## src/rtl/sdram_arb_pkg.sv

```systemverilog
// Shared definitions for the SDRAM command arbiter.
//   arb_state_t  - arbiter FSM state encoding
//   id_width()   - width of a requester index, never below 1 bit
//   field_slice()- extracts field k of width w from a packed per-requester bus
package sdram_arb_pkg;

  typedef enum logic [1:0] {
    ST_IDLE  = 2'd0,
    ST_ISSUE = 2'd1,
    ST_WAIT  = 2'd2
  } arb_state_t;

  // Upper bounds for the packed-bus helper; callers cast to and from these.
  localparam int unsigned FIELD_BUS_W = 2048;
  localparam int unsigned FIELD_MAX_W = 64;

  function automatic int id_width(input int n);
    return ($clog2(n) > 1) ? $clog2(n) : 1;
  endfunction

  function automatic logic [FIELD_MAX_W-1:0] field_slice(
    input logic [FIELD_BUS_W-1:0] bus,
    input int unsigned            k,
    input int unsigned            w
  );
    logic [FIELD_BUS_W-1:0] sh;
    sh = bus >> (k * w);
    return sh[FIELD_MAX_W-1:0];
  endfunction

endpackage

```

## src/rtl/sdram_cmd_arbiter_rr_pick.sv

```systemverilog
// Rotating-priority picker.
//   req   - request vector, one bit per requester
//   ptr   - index searched first; search continues ptr+1, ... modulo N
//   win   - index of the first requesting bit found
//   valid - at least one request present
module rr_pick
  import sdram_arb_pkg::*;
#(
  parameter  int N     = 4,
  localparam int PTR_W = id_width(N)
) (
  input  logic [N-1:0]     req,
  input  logic [PTR_W-1:0] ptr,
  output logic [PTR_W-1:0] win,
  output logic             valid
);

  always_comb begin
    int unsigned      idx;
    logic [PTR_W-1:0] idx_n;
    win   = '0;
    valid = 1'b0;
    idx   = 0;
    idx_n = '0;
    for (int unsigned i = 0; i < N; i++) begin
      idx   = (32'(ptr) + i) % N;
      idx_n = PTR_W'(idx);
      if (!valid && req[idx_n]) begin
        valid = 1'b1;
        win   = idx_n;
      end
    end
  end

endmodule

```

## src/rtl/sdram_cmd_arbiter.sv

```systemverilog
// Round-robin arbiter sharing one SDRAM controller command port among N_REQ
// requesters. One command is outstanding at a time; the port stays locked
// until i_done (or the watchdog fires) so the data path can steer by o_id.
//   CLK, RST_N          - clock, synchronous active-low reset
//   i_stb/i_ack         - per-requester command handshake (i_ack combinational)
//   i_we/i_addr/i_len   - packed per-requester command descriptors
//   o_stb/o_ack         - command handshake towards the controller
//   o_we/o_addr/o_len   - granted command, held in IDLE
//   o_id                - granted requester index
//   i_done              - controller pulse: burst finished
//   busy                - state != IDLE (registered)
//   err_timeout         - one-cycle pulse on watchdog abort
module sdram_cmd_arbiter
  import sdram_arb_pkg::*;
#(
  parameter  int N_REQ   = 4,
  parameter  int ADDR_W  = 24,
  parameter  int LEN_W   = 4,
  parameter  int TIMEOUT = 1024,
  localparam int ID_W    = id_width(N_REQ)
) (
  input  logic                    CLK,
  input  logic                    RST_N,
  input  logic [N_REQ-1:0]        i_stb,
  output logic [N_REQ-1:0]        i_ack,
  input  logic [N_REQ-1:0]        i_we,
  input  logic [N_REQ*ADDR_W-1:0] i_addr,
  input  logic [N_REQ*LEN_W-1:0]  i_len,
  output logic                    o_stb,
  input  logic                    o_ack,
  output logic                    o_we,
  output logic [ADDR_W-1:0]       o_addr,
  output logic [LEN_W-1:0]        o_len,
  output logic [ID_W-1:0]         o_id,
  input  logic                    i_done,
  output logic                    busy,
  output logic                    err_timeout
);

  localparam int TMR_W = (TIMEOUT == 0) ? 1 : $clog2(TIMEOUT + 1);

  arb_state_t       state;
  logic [ID_W-1:0]  rr_ptr;
  logic [TMR_W-1:0] timer;
  logic [ID_W-1:0]  pick_id;
  logic             pick_valid;

  rr_pick #(.N(N_REQ)) u_pick (
    .req   (i_stb),
    .ptr   (rr_ptr),
    .win   (pick_id),
    .valid (pick_valid)
  );

  always_comb begin
    i_ack = '0;
    if (RST_N && state == ST_IDLE && pick_valid)
      i_ack[pick_id] = 1'b1;
  end

  always_ff @(posedge CLK) begin
    if (!RST_N) begin
      state       <= ST_IDLE;
      rr_ptr      <= '0;
      timer       <= '0;
      o_stb       <= 1'b0;
      o_we        <= 1'b0;
      o_addr      <= '0;
      o_len       <= '0;
      o_id        <= '0;
      busy        <= 1'b0;
      err_timeout <= 1'b0;
    end else begin
      err_timeout <= 1'b0;
      unique case (state)
        ST_IDLE: begin
          if (pick_valid) begin
            o_we   <= i_we[pick_id];
            o_addr <= ADDR_W'(field_slice(FIELD_BUS_W'(i_addr), 32'(pick_id), ADDR_W));
            o_len  <= LEN_W'(field_slice(FIELD_BUS_W'(i_len), 32'(pick_id), LEN_W));
            o_id   <= pick_id;
            rr_ptr <= (pick_id == ID_W'(N_REQ - 1)) ? '0 : pick_id + ID_W'(1);
            o_stb  <= 1'b1;
            busy   <= 1'b1;
            state  <= ST_ISSUE;
          end
        end
        ST_ISSUE: begin
          if (o_ack) begin
            o_stb <= 1'b0;
            timer <= '0;
            // Completion can arrive together with the accept for short bursts.
            if (i_done) begin
              busy  <= 1'b0;
              state <= ST_IDLE;
            end else begin
              state <= ST_WAIT;
            end
          end
        end
        ST_WAIT: begin
          if (timer != '1)
            timer <= timer + TMR_W'(1);
          // i_done takes priority over a coinciding watchdog expiry.
          if (i_done) begin
            busy  <= 1'b0;
            state <= ST_IDLE;
          end else if (TIMEOUT != 0 && timer == TMR_W'(TIMEOUT - 1)) begin
            err_timeout <= 1'b1;
            busy        <= 1'b0;
            state       <= ST_IDLE;
          end
        end
        default: begin
          o_stb <= 1'b0;
          busy  <= 1'b0;
          state <= ST_IDLE;
        end
      endcase
    end
  end

endmodule

```

## config.mk

```make
export PLATFORM = asap7
export DESIGN_NAME = sdram_cmd_arbiter
export DESIGN_NICKNAME = d
export VERILOG_FILES = /design/src/rtl/sdram_arb_pkg.sv /design/src/rtl/sdram_cmd_arbiter_rr_pick.sv /design/src/rtl/sdram_cmd_arbiter.sv
export SDC_FILE = /design/constraint.sdc
export NUM_CORES = 1
export LEC_CHECK = 0
export ABC_AREA = 1
export ABC_CLOCK_PERIOD_IN_PS = 632
export BUFFER_PORTS_ARGS = -buffer_cell BUFx2_ASAP7_75t_R
export CAP_MARGIN = 20
export CORE_ASPECT_RATIO = 0.75
export CORE_MARGIN = 1
export CORE_UTILIZATION = 50
export CORNER = BC
export CTS_BUF_LIST = BUFx16f_ASAP7_75t_R
export DETAILED_ROUTE_END_ITERATION = 10
export GPL_ROUTABILITY_DRIVEN = 0
export GPL_TIMING_DRIVEN = 1
export PLACE_DENSITY = 0.79
export SYNTH_ARGS = -nofsm -noshare
export SYNTH_HDL_FRONTEND = slang
export SYNTH_SLANG_ARGS = --single-unit
```

## constraint.sdc

```tcl
# times in ps, capacitances in fF
create_clock -name CLK -period 632 [get_ports CLK]
set_input_delay 63.2 -clock CLK [delete_from_list [all_inputs] [get_ports CLK]]
set_output_delay 63.2 -clock CLK [all_outputs]
set_load 5 [all_outputs]
```

## asap7_excerpts/config.mk

```make
# Excerpt of asap7/config.mk
# The design's config.mk overrides what is set with ?=.
export DONT_USE_CELLS          = *x1p*_ASAP7* *xp*_ASAP7*
export DONT_USE_CELLS          += SDF* ICG*
export IO_PLACER_H             ?= M4
export IO_PLACER_V             ?= M5
export MIN_ROUTING_LAYER       ?= M2
export MIN_CLK_ROUTING_LAYER   ?= M4
export MAX_ROUTING_LAYER       ?= M7
```

## asap7_excerpts/tech.lef

```lef
# Excerpt of asap7/lef/asap7_tech_1x_201209.lef
LAYER M1
  TYPE ROUTING ;
  DIRECTION VERTICAL ;
  PITCH 0.036 ;
  WIDTH 0.018 ;
END M1
LAYER M2
  TYPE ROUTING ;
  DIRECTION HORIZONTAL ;
  WIDTH 0.018 ;
  PITCH 0.045 0.036 ;
END M2
LAYER M3
  TYPE ROUTING ;
  DIRECTION VERTICAL ;
  PITCH 0.036 ;
  WIDTH 0.018 ;
END M3
LAYER M4
  TYPE ROUTING ;
  DIRECTION HORIZONTAL ;
  PITCH 0.048 ;
  WIDTH 0.024 ;
END M4
LAYER M5
  TYPE ROUTING ;
  DIRECTION VERTICAL ;
  PITCH 0.048 ;
  WIDTH 0.024 ;
END M5
LAYER M6
  TYPE ROUTING ;
  DIRECTION HORIZONTAL ;
  PITCH 0.064 ;
  WIDTH 0.032 ;
END M6
LAYER M7
  TYPE ROUTING ;
  DIRECTION VERTICAL ;
  PITCH 0.064 ;
  WIDTH 0.032 ;
  TYPE ROUTING ;
  DIRECTION VERTICAL ;
END M7
# Excerpt of asap7/lef/asap7sc7p5t_28_R_1x_220121a.lef
SITE asap7sc7p5t
  CLASS CORE ;
  SIZE 0.054 BY 0.270 ;
END asap7sc7p5t
```

## asap7_excerpts/setRC.tcl

```tcl
# Excerpt of asap7/setRC.tcl
# kohm/um and fF/um, for estimates until the routed wires are extracted.
set_layer_rc -layer M2 -resistance 4.62311E-02 -capacitance 1.84542E-01
set_layer_rc -layer M3 -resistance 3.63251E-02 -capacitance 1.53955E-01
set_layer_rc -layer M4 -resistance 2.03083E-02 -capacitance 1.89434E-01
set_layer_rc -layer M5 -resistance 1.93005E-02 -capacitance 1.71593E-01
set_layer_rc -layer M6 -resistance 1.18619E-02 -capacitance 1.76146E-01
set_layer_rc -layer M7 -resistance 1.25311E-02 -capacitance 1.47030E-01
set_wire_rc -signal -resistance 3.23151E-02 -capacitance 1.73323E-01
set_wire_rc -clock -resistance 5.13971E-02 -capacitance 1.44549E-01
```

## asap7_excerpts/cells.lib

```liberty
/* Excerpt of the cell library that the flow read, with its values unchanged. Cells: for some kinds
   of gate, the type with the most total area after synthesis of run 1. It also covers part of the
   worst setup path after synthesis of run 1. Delay tables are given for some arcs of that path, cut
   to the rows and columns near its slews and loads. Further tables are examples, with their first
   few index points only. Units and nominal conditions, the same in each file, are given once. Other
   cells, attributes and tables are omitted. */
/* asap7/lib/NLDM/asap7sc7p5t_INVBUF_RVT_FF_nldm_220122.lib.gz */
library (asap7sc7p5t_INVBUF_RVT_FF_nldm_211120) {
  delay_model : table_lookup;
  capacitive_load_unit (1,ff);
  leakage_power_unit : "1pW";
  time_unit : "1ps";
  voltage_unit : "1V";
  nom_temperature : 0;
  nom_voltage : 0.77;
  operating_conditions (PVT_0P77V_0C) {
    process : 1;
    temperature : 0;
    voltage : 0.77;
  }
  lu_table_template (delay_template_7x7_x1) {
    variable_1 : input_net_transition;
    variable_2 : total_output_net_capacitance;
  }
  cell (INVx1_ASAP7_75t_R) {
    area : 0.04374;
    leakage_power () {
      value : 32.6162;
    }
    pin (Y) {
      direction : output;
      function : "!A";
      timing () {
        related_pin : "A";
        timing_sense : negative_unate;
        timing_type : combinational;
        cell_fall (delay_template_7x7_x1) {
          index_1 ("5, 10");
          index_2 ("2.88, 5.76");
          values ( \
            "9.72935, 16.3992", \
            "11.3697, 17.9746" \
          );
        }
      }
    }
    pin (A) {
      direction : input;
      capacitance : 0.683716;
    }
  }
}
/* asap7/lib/NLDM/asap7sc7p5t_OA_RVT_FF_nldm_211120.lib.gz */
library (asap7sc7p5t_OA_RVT_FF_nldm_211120) {
  lu_table_template (delay_template_7x7_x1) {
    variable_1 : input_net_transition;
    variable_2 : total_output_net_capacitance;
  }
  power_lut_template (power_template_7x7_x1) {
    variable_1 : input_transition_time;
    variable_2 : total_output_net_capacitance;
  }
  cell (OAI21x1_ASAP7_75t_R) {
    area : 0.11664;
    leakage_power () {
      value : 91.5746;
    }
    pin (Y) {
      direction : output;
      function : "(!A1 * !A2) + (!B)";
      timing () {
        related_pin : "A2";
        timing_sense : negative_unate;
        timing_type : combinational;
        cell_fall (delay_template_7x7_x1) {
          index_1 ("10, 20");
          index_2 ("1.44, 2.88, 5.76");
          values ( \
            "8.62288, 11.5487, 17.3292", \
            "10.1542, 13.3661, 19.3591" \
          );
        }
      }
      internal_power () {
        related_pin : "B";
        when : "(!A1 * A2)";
        rise_power (power_template_7x7_x1) {
          index_1 ("5, 10, 20");
          index_2 ("0.72, 1.44");
          values ( \
            "0.448331, 0.457", \
            "0.437945, 0.443176", \
            "0.438069, 0.442039" \
          );
        }
      }
    }
    pin (A1) {
      direction : input;
      capacitance : 1.23921;
    }
    pin (A2) {
      direction : input;
      capacitance : 1.07892;
    }
    pin (B) {
      direction : input;
      capacitance : 1.37889;
    }
  }
}
/* asap7/lib/NLDM/asap7sc7p5t_SIMPLE_RVT_FF_nldm_211120.lib.gz */
library (asap7sc7p5t_SIMPLE_RVT_FF_nldm_250407) {
  lu_table_template (delay_template_7x7) {
    variable_1 : input_net_transition;
    variable_2 : total_output_net_capacitance;
  }
  cell (AND3x1_ASAP7_75t_R) {
    area : 0.08748;
    cell_leakage_power : 64.4823;
    leakage_power () {
      value : 64.4823;
    }
    pin (Y) {
      direction : output;
      function : "(A * B * C)";
    }
    pin (A) {
      direction : input;
      capacitance : 0.653322;
    }
    pin (B) {
      direction : input;
      capacitance : 0.612447;
    }
    pin (C) {
      direction : input;
      capacitance : 0.645417;
    }
  }
  cell (NAND2x1_ASAP7_75t_R) {
    area : 0.08748;
    cell_leakage_power : 73.0228;
    leakage_power () {
      value : 73.0228;
    }
    pin (Y) {
      direction : output;
      function : "(!A) + (!B)";
    }
    pin (A) {
      direction : input;
      capacitance : 1.07898;
    }
    pin (B) {
      direction : input;
      capacitance : 1.08055;
    }
  }
  cell (NAND2x2_ASAP7_75t_R) {
    area : 0.1458;
    pin (Y) {
      direction : output;
      function : "(!A) + (!B)";
      timing () {
        related_pin : "A";
        timing_sense : negative_unate;
        timing_type : combinational;
        cell_rise (delay_template_7x7) {
          index_1 ("20, 40");
          index_2 ("2.88, 5.76, 11.52");
          values ( \
            "14.6549, 18.7669, 26.515", \
            "19.5022, 24.8643, 33.517" \
          );
        }
      }
    }
    pin (A) {
      direction : input;
      capacitance : 2.09909;
    }
    pin (B) {
      direction : input;
      capacitance : 2.22176;
    }
  }
  cell (NOR2x1_ASAP7_75t_R) {
    area : 0.08748;
    pin (Y) {
      direction : output;
      function : "(!A * !B)";
      timing () {
        related_pin : "B";
        timing_sense : negative_unate;
        timing_type : combinational;
        cell_fall (delay_template_7x7) {
          index_1 ("10, 20, 40");
          index_2 ("1.44, 2.88");
          values ( \
            "9.07232, 12.5792", \
            "11.4265, 15.6103", \
            "14.5169, 20.0074" \
          );
        }
      }
    }
    pin (A) {
      direction : input;
      capacitance : 1.08944;
    }
    pin (B) {
      direction : input;
      capacitance : 1.10419;
    }
  }
}
/* asap7/lib/NLDM/asap7sc7p5t_SEQ_RVT_FF_nldm_220123.lib */
library (asap7sc7p5t_SEQ_RVT_FF_nldm_220123) {
  power_lut_template (passive_power_template_7x1) {
    variable_1 : input_transition_time;
  }
  cell (DFFHQNx1_ASAP7_75t_R) {
    area : 0.2916;
    leakage_power () {
      value : 150.698;
    }
    pin (QN) {
      direction : output;
      function : "IQN";
    }
    pin (CLK) {
      direction : input;
      capacitance : 0.52201;
      internal_power () {
        when : "(!D * !QN)";
        fall_power (passive_power_template_7x1) {
          index_1 ("5, 10");
          values ( \
            "0.729938, 0.724046" \
          );
        }
      }
    }
    pin (D) {
      direction : input;
      capacitance : 0.62135;
    }
    ff (IQN,IQNN) {
      clocked_on : "CLK";
      next_state : "!D";
    }
  }
}
```

# After elaboration in Yosys (flattened, before gate mapping)
# Index checks and enable logic that the tools add are counted.
# Widths: inputs -> output; s select.
# word_totals
regBits,49
output_inout_bits,38
# classes
n_addsub,5
mul,1
n_lt_le_gt_ge,6
n_eq_ne,10
shifts,2
mux,40
n_bitwise,2
n_reduce_logical,17
# ops
op,n
$shr 96x7->24,1
$mux 11,2
$pmux 11 s2,1
$mux 2,10
$mux 1,17
$shr 16x4->4,1
$lt 2x3->1 const B,5
$add 11x1->11 const B,1
$eq 11x10->1 const B,1
$ne 11x11->1 const B,1
$bmux 1 s2,5
$reduce_and 3->1,3
$ne 2x2->1 const B,4
$logic_and 1x1->1,6
$pmux 1 s3,2
$pmux 2 s3,1
$add 2x1->2 const B,2
$add 2x2->2 const B,2
$eq 2x2->1 const B,2
$mul 2x2->4 const B,1
$mux 4,1
$reduce_and 4->1,1
$logic_not 1->1,3
$ne 3x3->1 const B,1
8 further kinds,9

# Logic depth before layout (Yosys ltp)
# Gate-level depths: netlist of run 1.
# logic_depth
ltp_word,17
ltp_mapped,15
depth_no_buf,13

# By module
# A second synthesis of run 1 with hierarchy kept.
# hier_totals
cells_unflattened,428
area_unflattened_um2,51.103
# modules_own_cells
module,instances,cells_each,area_per_inst_um2,seq_area_each_um2
sdram_cmd_arbiter,1,377,45.504,14.288
rr_pick,1,51,5.599,0.000

# Worst setup path after synthesis of run 1
# No wires, ideal clock.
# synth_path
path_kind,input to output
from,in i_stb[2]
to,out i_ack[1]
t_arrival_ps,242.9
required_ps,568.8
slack_ps,325.9
cell_stages,10
cell_sequence,INVx1 > NOR2x1 > OAI21x1 > NAND2x2 > INVx2 > NAND2x2 > NOR2x1 > AOI21x1 > BUFx3 > AND3x1
# synth_via
elab_chain_cells,17
elab_cells_between_ends,29
cone_classes,order compare (2); mux (19); reduce/logical (8)
# synth_lines
item,line_no,source
from (decl),sdram_cmd_arbiter.sv:24,"input logic [N_REQ-1:0] i_stb,"
$bmux 1 s2,sdram_cmd_arbiter_rr_pick.sv:28,if (!valid && req[idx_n]) begin
$mux 1 (implied by the code),sdram_cmd_arbiter_rr_pick.sv:28,
$mux 1,sdram_cmd_arbiter_rr_pick.sv:28,
$logic_not 1->1,sdram_cmd_arbiter_rr_pick.sv:28,
$logic_and 1x1->1,sdram_cmd_arbiter_rr_pick.sv:28,
$mux 1,sdram_cmd_arbiter_rr_pick.sv:28,
$logic_not 1->1,sdram_cmd_arbiter_rr_pick.sv:28,
$logic_and 1x1->1,sdram_cmd_arbiter_rr_pick.sv:28,
$mux 1,sdram_cmd_arbiter_rr_pick.sv:28,
$logic_not 1->1,sdram_cmd_arbiter_rr_pick.sv:28,
$logic_and 1x1->1,sdram_cmd_arbiter_rr_pick.sv:28,
$mux 2,sdram_cmd_arbiter_rr_pick.sv:28,
$lt 2x3->1 (implied by the code) / $ge 2x1->1 (equally long branches),sdram_cmd_arbiter.sv:58,i_ack[pick_id] = 1'b1;
$logic_and 1x1->1 (implied by the code),sdram_cmd_arbiter.sv:58,
$mux 1 (implied by the code),sdram_cmd_arbiter.sv:58,
$demux 1 s2,sdram_cmd_arbiter.sv:58,
$mux 4 *,sdram_cmd_arbiter.sv:57,if (RST_N && state == ST_IDLE && pick_valid)
to (decl),sdram_cmd_arbiter.sv:25,"output logic [N_REQ-1:0] i_ack,"
# Mark *: on every way between the ends. The rest lies on a longest branch, timed or not. The select of a mux whose other input is x is not followed.

# Worst setup path after layout of run 1
# layout_path
from,reg rr_ptr[0]
to,out i_ack[2]
# layout_via
elab_chain_cells,17
elab_cells_between_ends,32
cone_classes,add/sub (3); order compare (2); mux (19); reduce/logical (8)
# layout_lines
item,line_no,source
from (decl),sdram_cmd_arbiter.sv:43,logic [ID_W-1:0] rr_ptr;
from (signal assigned),sdram_cmd_arbiter.sv:82,rr_ptr <= (pick_id == ID_W'(N_REQ - 1)) ? '0 : pick_id + ID_W'(1);
branches (longest 16 deep; another with $lt 2x3->1),n/a,
$mux 4 *,sdram_cmd_arbiter.sv:57,
# Every way passes the cells marked *. The select of a mux whose other input is x is not followed.

# The excerpt's cells in the synthesized netlist of run 1
# synth_cells_by_type
lib_cell,n,total_area_um2
DFFHQNx1,49,14.288
OAI21x1,95,11.081
NAND2x1,112,9.798
AND3x1,35,3.062
INVx1,61,2.668
NOR2x1,23,2.012
NAND2x2,9,1.312
types not in the excerpt (25),164,19.873
all cells,548,64.094

# Slew, load and delay along the worst setup path after synthesis of run 1
# No wires, ideal clock.
# synth_path_start
path_kind,input to output
port_arrival_ps,63.2
# synth_path_arcs
lib_cell,pins,edges,input_slew_ps,fanout,output_load_fF,arc_delay_ps
INVx1,A->Y,rise->fall,0.0,3,3.26,9.0
NOR2x1,B->Y,fall->rise,16.7,2,2.13,13.1
OAI21x1,A2->Y,rise->fall,17.9,3,4.40,16.1
NAND2x2,A->Y,fall->rise,24.8,5,5.32,19.5
INVx2,A->Y,rise->fall,24.2,1,2.22,9.0
NAND2x2,B->Y,fall->rise,10.9,2,3.20,10.8
NOR2x1,B->Y,rise->fall,16.5,2,1.92,11.9
AOI21x1,B->Y,fall->rise,14.7,9,6.94,26.6
BUFx3,A->Y,rise->rise,45.3,10,11.14,29.7
AND3x1,A->Y,rise->rise,25.9,1,5.00,33.9
# synth_capture
t_arrival_ps,242.9
required_ps,568.8
slack_ps,325.9

==> flow_results.org, run 1 <==
** Placed design
- Post-placement cell area :: 75.4 sq um
- Post-DP HPWL :: 1190 microns
- Count of buffers from port buffering :: 161
- Post-place setup slack :: 185 ps

** Floorplanning
- Once the floorplan was initialized, standard cells occupied 50.7% of the core.
- From left edge to right edge, the die measures 15.1 microns.
- The die is 11.8 microns tall.
- The die covers 178 sq um.
- During I/O placement, the number of pins put on the boundary was 162.
- After floorplanning, the core was sized to cover 126 sq um.
- The floorplan has 36 rows.

** Timing
- Count of final max-slew check failures :: 0
- Final worst-path setup slack :: 148 ps
- For the final routed database, the setup TNS stands at 0 ps.
- Fin crit period :: 484 ps
- Setup violations remaining at the end of the flow were counted as 0.
- Measured against its own limit, the worst slew margin works out to approximately half.
- After layout, the worst path uses 76.7% of the clock period.
- Final hold viol count :: 0
- Derived from the worst setup path, the maximum achievable clock frequency is 2060 MHz.
- At the pin with the least slew margin, the transition time is 154 ps.
- Setup repair after global routing left no endpoint under its margin.
- Across the routed clock network, the largest skew measured is 2.82 ps.

** Finish
- The repair_antennas step left the layout with diodes totalling 0.
- At the end of the flow, the number of nets in the layout was between 800 and 900.
- From synthesis to final layout, the design area changed by 20.4%.
- The post-route netlist has 31.3% of its cells at a drive strength greater than 1.
- The finished cells cover 77.2 sq um.

** Worst hold path
- Along the worst hold path, the cell count comes to 1.
- The worst hold path belongs to the class reg -> reg.

** Detailed routing
- Routed vias :: 5,296
- Total detailed-routing wirelength :: 1530 microns
- Final routed DRC violation total :: 0
- The detailed router finished its first iteration with 113 violations.
- After detailed routing, the average wire length per cell comes to 2.01 microns.
- Antenna-violating nets left :: 0
- DR vias/cell :: 6.97
- The first detailed-routing pass ran for 4 iterations.

** Worst setup path
- STA puts the critical path data required time at approximately 570 ps.
- The critical path runs through a total of 12 cells.
- The critical path is of the reg -> out type.
- CP cell instances :: INVx3 > NAND2x1 > NAND2x2 > NAND2x2 > NAND2x2 > INVx2 > NAND2x2 > NAND2x2 > NAND2x2 > AND2x2 > AND2x2 > BUFx2
- STA classifies the critical path startpoint as a register.
- In this design, the stage delay of the slowest critical-path cell is about 90 ps.
- Worst setup EP type :: output pin
- STA puts the critical path data arrival time at 421 ps.
- Top delay family on crit path :: simple AND/OR/NAND/NOR gates
- Crit path max-delay cell type :: DFFHQNx1_ASAP7_75t_R
- CP max FO :: 28
- Logic depth of the worst register-to-register path :: 9
- Cell repeated most along the worst path :: NAND2x2_ASAP7_75t_R
- Together, buffers and inverters on the worst path number 3.

** Clock network
- The clock passes through at most 2 buffers.
- After clock tree synthesis, the clock-pin slew on the worst setup and hold paths is 10 ps.
- Inserted Clock Buffers :: 5
- Post-CTS timing repair inserted 0 buffers for setup.
- The clock drives 49 sinks.
- The clock tree synthesis step divided the H-tree into 2 levels.
- The clock reaches the later pin of the worst-skew pair after between 30 and 40 ps.
- Number of hold buffers added after CTS :: 0
- Clock tree from TritonCTS :: done
- Clock tree root buffer cell :: BUFx16f_ASAP7_75t_R
- In this run, post-CTS repair resized a total of 0 instances.

** Power
- In this run the power density over the cells is 18,300 nW/um^2.
- Register share of total power :: 14.4%
- Leakage :: 48.7 nW
- The worst-case IR drop observed on VDD is 7.36 mV.
- The clock network burns 8.6% of the power.
- Sw Share :: 55.1%
- Switching power total :: 0.000776 W
- Share of power burned in combinational logic :: 77.0%
- Internal power consumption :: roughly 0.00063 W

** Outcome
- Result of the run :: finished clean

** GRT
- After global routing the overflow that remains totals 0.
- Wire length of the first global-routing pass :: 2410 microns
- Entering global routing, the biggest net connects 54 pins.
- Via count of the first global-routing pass :: 5,139
- Total global routing track utilization :: 10.6%

** Synthesis
- Counting distinct cell types in the post-synthesis netlist gives 32.
- Summing the sequential cell areas from Yosys gives 22.3% of the chip area.
- Of all flip-flops after synthesis, the portion carrying an async set or reset was 0%.
- The most used flip-flop cell after synthesis is DFFHQNx1_ASAP7_75t_R.
- For this run, the number of Yosys warnings is 1.
- Synthesis produced 548 cells.
- FF+latch count, synth :: 49
- Syn_nets :: 672
- Post-synthesis instance area :: 64.1 sq um
- Mean cell area of the mapped netlist :: between 0.1 and 0.15 sq um

** Job
- The tool flagged a number of max-cap violations equal to 0.
==> sequential cells by signal, indices dropped and copies added, names as in the netlist <==
signal and flops:
busy 1, err_timeout 1, o_addr 24, o_id 2, o_len 4, o_stb 1
o_we 1, rr_ptr 2, state 2, timer 11
==> worst reg2reg max path: cells and delay by family, from the launching register on <==
family	cells	stage delay (ps)
flip-flops	1	89
AO/OA/AOI/OAI	2	34
XOR/XNOR	2	85
buffers and inverters	2	69
AND/OR/NAND/NOR	3	117
==> stage by stage <==
| stage | hold WS [ps] | cells | power, W | util, % |
|---|---|---|---|---|
| 2_1_floorplan | 35.1 | 548 | 0.00119 | - |
| 3_3_place_gp | 36.0 | 751 | 0.00127 | 59.4 |
| 3_5_place_dp | 36.5 | 752 | 0.00129 | 59.6 |
| 4_1_cts | 36.7 | 760 | 0.00141 | 61.0 |
| 5_1_grt | 37.8 | 760 | 0.00146 | 61.0 |
| 6_report | 36.4 | 760 | 0.00141 | 61.0 |
==> placed cells by master (no fill, tap or decap) <==
cell and n:
XOR2x2_ASAP7_75t_R 2, INVx2_ASAP7_75t_R 2, DFFHQNx1_ASAP7_75t_R 49, NAND3x1_ASAP7_75t_R 58, XNOR2x2_ASAP7_75t_R 1, NAND2x1_ASAP7_75t_R 112
BUFx12f_ASAP7_75t_R 1, OA22x2_ASAP7_75t_R 1, AOI21x1_ASAP7_75t_R 16, AND3x1_ASAP7_75t_R 35, AND5x1_ASAP7_75t_R 1, INVx3_ASAP7_75t_R 1
AO32x1_ASAP7_75t_R 1, NOR3x1_ASAP7_75t_R 1, OAI21x1_ASAP7_75t_R 95, OA21x2_ASAP7_75t_R 8, OR4x1_ASAP7_75t_R 1, BUFx2_ASAP7_75t_R 161
AOI211x1_ASAP7_75t_R 1, INVx1_ASAP7_75t_R 64, OA211x2_ASAP7_75t_R 1, NOR2x2_ASAP7_75t_R 1, OR2x2_ASAP7_75t_R 1, BUFx16f_ASAP7_75t_R 5
AO22x1_ASAP7_75t_R 1, AND2x2_ASAP7_75t_R 15, BUFx3_ASAP7_75t_R 6, NAND2x2_ASAP7_75t_R 9, OR3x1_ASAP7_75t_R 1, NOR2x1_ASAP7_75t_R 23
AO21x1_ASAP7_75t_R 14
==> Yosys cell counts (3+ instances only) <==
master	instances	area [sq um]
AND2x2_ASAP7_75t_R	15	1.31
AND3x1_ASAP7_75t_R	35	3.06
AO21x1_ASAP7_75t_R	14	1.22
AOI21x1_ASAP7_75t_R	16	1.87
BUFx2_ASAP7_75t_R	18	1.31
BUFx3_ASAP7_75t_R	12	1.05
BUFx6f_ASAP7_75t_R	3	0.437
DFFHQNx1_ASAP7_75t_R	49	14.3
INVx1_ASAP7_75t_R	61	2.67
NAND2x1_ASAP7_75t_R	112	9.80
NAND2x2_ASAP7_75t_R	9	1.31
NAND3x1_ASAP7_75t_R	58	9.30
NOR2x1_ASAP7_75t_R	23	2.01
OA21x2_ASAP7_75t_R	8	0.816
OAI21x1_ASAP7_75t_R	95	11.1
==> worst paths after layout <==
kind | end | start | slack [ps]
hold reg to reg | timer[3]$_SDFFE_PN0P_ | timer[3]$_SDFFE_PN0P_ | 36
setup / recovery | i_ack[2] | rr_ptr[0]$_SDFFE_PN0P_ | 148
setup reg to reg | rr_ptr[1]$_SDFFE_PN0P_ | rr_ptr[0]$_SDFFE_PN0P_ | 232
hold / removal | timer[3]$_SDFFE_PN0P_ | timer[3]$_SDFFE_PN0P_ | 36
==> layout make-up <==
| type | count | area (sq um) |
|---|---|---|
| Clock buffer | 5 | 1.60 |
| Timing Repair Buffer | 168 | 12.5 |
| Inverter | 64 | 2.86 |
| Multi-Input combinational cell | 399 | 43.7 |
| Tap cell | 72 | 2.10 |
| Sequential cell | 49 | 14.3 |
| Clock inverter | 3 | 0.131 |
| Fill cell | 686 | 49.3 |
==> power groups by stage <==
stage | sequential (W) | combinational, W | clock [W]
2_1_floorplan | 0.000194 | 0.000991 | 0
3_3_place_gp | 0.000205 | 0.00106 | 0
3_5_place_dp | 0.000206 | 0.00108 | 0
4_1_cts | 0.000203 | 0.00108 | 0.000121
5_1_grt | 0.000204 | 0.00113 | 0.000126
6_report | 0.000203 | 0.00109 | 0.000121
==> kinds of logic (layout without fill, tap and decap cells) <==
family,count (synthesis),count (layout),synth area share (%)
flip-flops,49,49,22.3
AND/OR/NAND/NOR,258,258,42.9
XOR/XNOR,3,3,0.751
AO/OA/AOI/OAI,138,138,24.5
buffers and inverters,100,240,9.60
==> metal layers <==
metal  track usage [%]  share of wire (%)  wire (microns)
M2                23.3                 37             559
M3                20.0                 44             673
M4                3.78                 12             188
M7                   0                  0               0
M6                   0                  0               0
M5                5.26                6.8             104
Note: power is estimated with default switching activity, not from simulation.
==> run 2: changes to the inputs <==
--- a/config.mk
+++ b/config.mk
@@ -6,12 +6,12 @@
 export NUM_CORES = 1
 export LEC_CHECK = 0
 export ABC_AREA = 1
-export ABC_CLOCK_PERIOD_IN_PS = 632
+export ABC_CLOCK_PERIOD_IN_PS = 417
 export BUFFER_PORTS_ARGS = -buffer_cell BUFx2_ASAP7_75t_R
 export CAP_MARGIN = 20
 export CORE_ASPECT_RATIO = 0.75
 export CORE_MARGIN = 1
-export CORE_UTILIZATION = 50
+export CORE_UTILIZATION = 48
 export CORNER = BC
 export CTS_BUF_LIST = BUFx16f_ASAP7_75t_R
 export DETAILED_ROUTE_END_ITERATION = 10
==> constraint.sdc (replaced) <==
# times in ps, capacitances in fF
create_clock -name CLK -period 417 [get_ports CLK]
set_input_delay 41.7 -clock CLK [delete_from_list [all_inputs] [get_ports CLK]]
set_output_delay 41.7 -clock CLK [all_outputs]
set_load 5 [all_outputs]
==> flow_results.org, run 2 (same netlist as run 1, synthesis figures left out) <==
** Worst hold path
- Worst min-delay path class :: in -> reg
- Hold_sp :: RST_N

** Clock network
- CTS-repair resized insts :: 0
- The number of setup buffers added after CTS is 0.
- Clock-pin slew was measured on the worst setup and hold paths at 9 ps.
- For the worst-skew pair, the clock arrives at the later sink with an insertion delay of 33 ps.
- The longest clock path from root to sink contains 2 buffers.
- Number of hold buffers added after CTS :: 0
- Buffers inserted during clock tree synthesis total 5.
- Clock tree synthesis found a total of just under 50 sinks.
- TritonCTS built the clock tree.
- Number of H-tree branching levels :: 2
- Clock tree root buffer cell :: BUFx16f_ASAP7_75t_R

** Worst setup path
- Data arrives at the worst endpoint at 317 ps.
- CP Data Required Time :: between 300 and 400 ps
- In this run the worst path has a maximum fanout of 17.
- In this run the worst setup path begins at rr_ptr[0]$_SDFFE_PN0P_.
- The worst setup path is launched from a register.
- The setup path with the least slack is of type reg -> out.
- Crit path max-delay cell type :: DFFHQNx1_ASAP7_75t_R
- The largest single stage delay on the critical path is 40 ps.
- R2R Path Start :: rr_ptr[0]$_SDFFE_PN0P_
- CP cell instances :: BUFx3 > INVx3 > NAND2x1 > AOI21x1 > NOR2x2 > AND2x2 > NAND2x2 > INVx2 > NOR2x1 > AND3x1 > BUFx2
- STA classifies the critical path endpoint as an output pin.

** Floorplanning
- The initialized floorplan defines 36 standard-cell rows.
- I/O Pins :: 162
- The total area inside the core boundary comes to 129 sq um.
- Die extent in x :: 15.3 microns
- The initial utilization of the core area, before any placement, comes to 49.6%.
- Measured along the y axis, the die boundary spans 12.0 microns.
- The die covers 184 sq um.

** Detailed routing
- Final routed DRC violation total :: 0
- Routed vias :: 5,163
- Drt wl/cell :: just under 2 microns
- DR vias/cell :: 6.76
- Drt initial violations :: ~120
- Initial DRT Pass Iterations :: 4
- Antenna-violating nets left :: 0
- Wires add up to 1480 microns.

** Timing
- Final worst-path setup slack :: 58.8 ps
- Fin crit period :: 358 ps
- The number of max-slew violations in the final report was 0.
- Tightest Pin Transition :: 110 ps
- Clock skew on the completed layout was measured at 1.99 ps.
- Final-report setup violation count :: 0
- Total negative setup slack :: 0 ps
- Fmax :: approximately 2800 MHz
- Setup repair after global routing left no endpoint under its margin.
- Final hold viol count :: 0
- The worst path uses between 80% and 90% of the clock period.
- Worst rel slew slack :: 65.7%

** Finish
- Commonest non-fill, non-tap cells in the layout :: BUFx2_ASAP7_75t_R (161), NAND2x1_ASAP7_75t_R (112), OAI21x1_ASAP7_75t_R (95), INVx1_ASAP7_75t_R (61), NAND3x1_ASAP7_75t_R (58)
- The number of antenna diodes in the final layout is 0.
- Flip-flop count of the largest register after layout :: 24
- Share of post-route cells with drive strength above 1 :: roughly 32%
- Layout net count :: roughly 800
- After the flow finishes, the layout carries non-filler instances totaling 764.
- The largest registers in the layout are o_addr (24), timer (11), o_len (4).
- Leading cell type in the layout, fill and taps excluded :: BUFx2_ASAP7_75t_R
- Synthesis-to-finish area growth :: 21.4%
- Counting flops per register, the top entry is o_addr.

** Placed design
- During placement, the flow inserted port buffers numbering 161.
- In this run, placement finished with an instance count of 756.
- Before CTS, the worst setup slack after placement is roughly 86 ps.
- Detailed placement finished with a half-perimeter wire length of between 1000 and 1500 microns.

** GRT
- After global routing the overflow that remains totals 0.
- Wire length of the first global-routing pass :: approximately 2400 microns
- Via count of the first global-routing pass :: about 5.2k
- Total global routing track utilization :: 9.82%
- Entering global routing, the biggest net connects 48 pins.

** Power
- The design draws 0.00214 W.
- Pwr/cell area :: 27,600 nW/um^2
- Leakage :: just under 50 nW
- IR analysis of the VDD net gives a maximum drop of 12.5 mV.

** Job
- Across the run, the number of max-cap violations was 0.

** Outcome
- The run finished with clean final reports.
-- run 2: changes by cell type in the layout (fill, tap and decap cells not counted), sizes merged --
cell / delta
BUF: +4
-- run 2: layout make-up --
type	count	area, sq um
well taps	72	2.10
clock buffers	5	1.60
inverters	64	2.86
clock inverters	3	0.175
multi-input cells	399	43.7
repair buffers	172	13.1
fillers	718	51.3
flip-flops and latches	49	14.3
-- run 2: worst paths after layout --
| check | depth (start not counted) | endpoint | slack (ps) |
|---|---|---|---|
| setup / recovery | 11 | i_ack[1] | 59 |
| hold / removal | 2 | state[1]$_SDFFE_PN0P_ | 34 |
| setup reg to reg | 13 | o_addr[18]$_SDFFE_PN0P_ | 83 |
| hold reg to reg | 1 | timer[3]$_SDFFE_PN0P_ | 37 |
-- run 2: where the power goes --
group	total [W]	internal [W]	switching (W)
Combinational	0.00167	0.000579	0.00109
Sequential	0.000295	0.000276	0.0000194
Clock	0.000184	0.000112	0.0000725
-- run 2: worst max-delay path, delay by kind of cell, from the launching register on --
family,cells,cell delay (ps)
AOI/OAI and AO/OA,1,18
buffers and inverters,4,83
DFF,1,40
and+or+nand+nor,6,137
-- run 2: metal layers --
metal	routed length [microns]	vias up	global-route usage (%)	share of wire [%]
M7	0	-	0	0
M6	0	0	0	0
M5	98	0	4.15	6.6
M4	176	94	3.26	12
M3	682	331	18.6	46
M2	527	2665	22.2	36
M1	-	2073	-	-
-- run 2: through the flow --
stage | instance area (sq um) | hold WS, ps | utilization [%]
after global placement | 76.0 | 35.8 | 58.9
after global routing | 77.8 | 33.3 | 60.2
after floorplan | 64.1 | 35.1 | -
after detailed placement | 76.0 | 37.3 | 58.9
after CTS | 77.8 | 32.4 | 60.2
final | 77.8 | 34.0 | 60.2
==> run 3: changes to the inputs <==
--- a/config.mk
+++ b/config.mk
@@ -11,13 +11,14 @@
 export CAP_MARGIN = 20
 export CORE_ASPECT_RATIO = 0.75
 export CORE_MARGIN = 1
-export CORE_UTILIZATION = 48
+export CORE_UTILIZATION = 40
 export CORNER = BC
 export CTS_BUF_LIST = BUFx16f_ASAP7_75t_R
 export DETAILED_ROUTE_END_ITERATION = 10
 export GPL_ROUTABILITY_DRIVEN = 0
 export GPL_TIMING_DRIVEN = 1
-export PLACE_DENSITY = 0.79
+export PLACE_DENSITY = 0.68
+export RECOVER_POWER = 100
 export SYNTH_ARGS = -nofsm -noshare
 export SYNTH_HDL_FRONTEND = slang
 export SYNTH_SLANG_ARGS = --single-unit
==> flow_results.org, run 3 (same netlist as run 1, synthesis figures left out) <==
** Timing
- Tightest Pin Transition :: between 200 and 250 ps
- In the finished design, the share of the clock period the worst path needs comes to 91.1%.
- Clk_skew :: 2.82 ps
- Final-report setup violation count :: 0
- Count of final max-slew check failures :: 0
- The number of hold violations in the final report was 0.
- Final worst-path setup slack :: approximately 37 ps
- Fin crit period :: roughly 380 ps
- Worst rel slew slack :: 28.7%
- Fmax :: 2630 MHz
- Setup repair after global routing missed its margin :: false
- Total negative setup slack :: 0 ps

** Floorplanning
- Cell row count :: 40
- The floorplan step set the die height to about 13 microns.
- Die extent in x :: 16.6 microns
- Initial cell density of the core :: between 40 and 50%
- Die footprint :: between 200 and 250 sq um
- After floorplanning, the core was sized to cover 157 sq um.
- I/O Pins :: 162

** Worst setup path
- STA classifies the critical path startpoint as a register.
- Cell repeated most along the worst path :: NAND2x1_ASAP7_75t_R
- Crit path max-delay cell type :: DFFHQNx1_ASAP7_75t_R
- The setup path with the least slack is of type reg -> out.
- Worst setup EP type :: output pin
- CP max FO :: 11
- Counting cells, the worst reg-to-reg path comes to 12.
- Arrival time reported for the critical path endpoint :: between 300 and 400 ps
- CP Data Required Time :: approximately 380 ps
- CP cell instances :: INVx3 > NAND2x1 > NAND2x2 > NAND2x1 > NAND2x1 > AND2x2 > NOR2x1 > NOR2x1 > AND3x1 > BUFx2
- Largest stage delay, worst path :: 73 ps
- Reg-to-reg slack, setup :: ~45 ps

** Clock network
- CTS-repair resized insts :: 0
- Clock-pin slew on the worst setup and hold paths :: 10 ps
- For this design, the CTS-stage hold fixing added 0 buffers.
- Number of buffers added for setup after CTS :: 0
- CTS saw between 40 and 50 sinks.
- Maximum buffer depth of the clock tree :: 2
- The number of clock buffers added by TritonCTS is 5.
- The clock tree synthesis step divided the H-tree into 2 levels.
- TritonCTS built the clock tree.
- Clock tree root buffer cell :: BUFx16f_ASAP7_75t_R
- Later-pin clock latency in the skew report :: 34 ps

** Detailed routing
- The routed layout has 5,109 vias.
- Total detailed-routing wirelength :: 1500 microns
- Using the TritonRoute via totals, the vias-per-cell ratio works out to 6.63.
- Drt wl/cell :: 1.95 microns
- Final routed DRC violation total :: 0
- In this run the remaining antenna-violating nets after routing total 0.
- In this run, the number of DRC markers left after iteration 0 of detailed routing was approximately 60.
- Initial DRT Pass Iterations :: 4

** Finish
- Largest register by flop count :: o_addr
- The register with the most flip-flops in the layout has 24 of them.
- Commonest non-fill, non-tap cells in the layout :: BUFx2_ASAP7_75t_R (164), NAND2x1_ASAP7_75t_R (114), OAI21x1_ASAP7_75t_R (95), INVx1_ASAP7_75t_R (62), NAND3x1_ASAP7_75t_R (58)
- Leading cell type in the layout, fill and taps excluded :: BUFx2_ASAP7_75t_R
- Layout net count :: 814
- 0 antenna diodes ended up in the layout.
- Final instance area :: around 78 sq um
- Synthesis-to-finish area growth :: 21.1%
- Share of post-route cells with drive strength above 1 :: 31.5%
- Largest registers :: o_addr (24), timer (11), o_len (4)

** Placed design
- Buffers placed on the I/O ports in this run total 161.
- The wire-length estimate of the detail-placed layout is 1160 microns.
- Post-place setup slack :: about 77 ps
- Post-placement cell area :: roughly 76 sq um

** GRT
- Via count of the first global-routing pass :: 5,204
- The first global-routing pass estimated 2410 microns of wire.
- Total global routing track utilization :: around 8.5%
- GR Overflow Total :: 0
- Pin count of the biggest net entering global routing :: 58

** Power
- Pwr/cell area :: between 20,000 and 30,000 nW/um^2
- Worst vdd rail ir drop :: 12.6 mV
- The completed layout was analyzed and its total power is 0.00216 W.
- Leakage :: 48.9 nW

** Worst hold path
- The worst hold path passes through 2 cells.
- Worst min-delay path class :: in -> reg

** Outcome
- Result of the run :: finished clean

** Job
- Across the run, the number of max-cap violations was 0.
-- run 3: report_power, final --
group | leakage [nW] | internal (W) | switching (W)
sequential | 7.95 | 0.000275 | 0.0000268
combinational | 39.2 | 0.000588 | 0.00108
clock | 1.83 | 0.000114 | 0.0000775
-- run 3: worst max-delay path: cells and delay by family, from the launching register on --
family	cells	cell delay (ps)
flip-flops	1	73
buffers and inverters	2	43
AND/OR/NAND/NOR	8	182
-- run 3: final cells by class --
type	count	area, sq um
clock buffer	5	1.60
timing repair buffer	171	12.7
multi-input combinational	399	43.5
clock inverter	3	0.262
tap	80	2.33
inverter	64	2.84
fill	881	79.9
sequential	49	14.3
-- run 3: routing by layer --
| metal | track usage, % | vias to the layer above | wire length [microns] |
|---|---|---|---|
| M3 | 16.2 | 307 | 678 |
| M6 | 0 | 0 | 0 |
| M7 | 0 | - | 0 |
| M2 | 19.5 | 2635 | 586 |
| M1 | - | 2071 | - |
| M5 | 3.60 | 0 | 99 |
| M4 | 2.57 | 96 | 138 |
-- run 3: worst paths after layout --
check | end | start
setup reg to reg | o_addr[16]$_SDFFE_PN0P_ | rr_ptr[0]$_SDFFE_PN0P_
hold reg to reg | timer[3]$_SDFFE_PN0P_ | timer[3]$_SDFFE_PN0P_
hold / removal | state[1]$_SDFFE_PN0P_ | RST_N
setup / recovery | i_ack[1] | rr_ptr[0]$_SDFFE_PN0P_
-- run 3: stage by stage --
stage | utilization [%] | hold WS (ps) | cells
floorplan | - | 35.1 | 548
global placement | 48.2 | 36.1 | 763
detailed placement | 48.2 | 36.4 | 763
CTS | 49.4 | 30.6 | 771
global route | 49.3 | 30.7 | 771
finish | 49.3 | 32.0 | 771
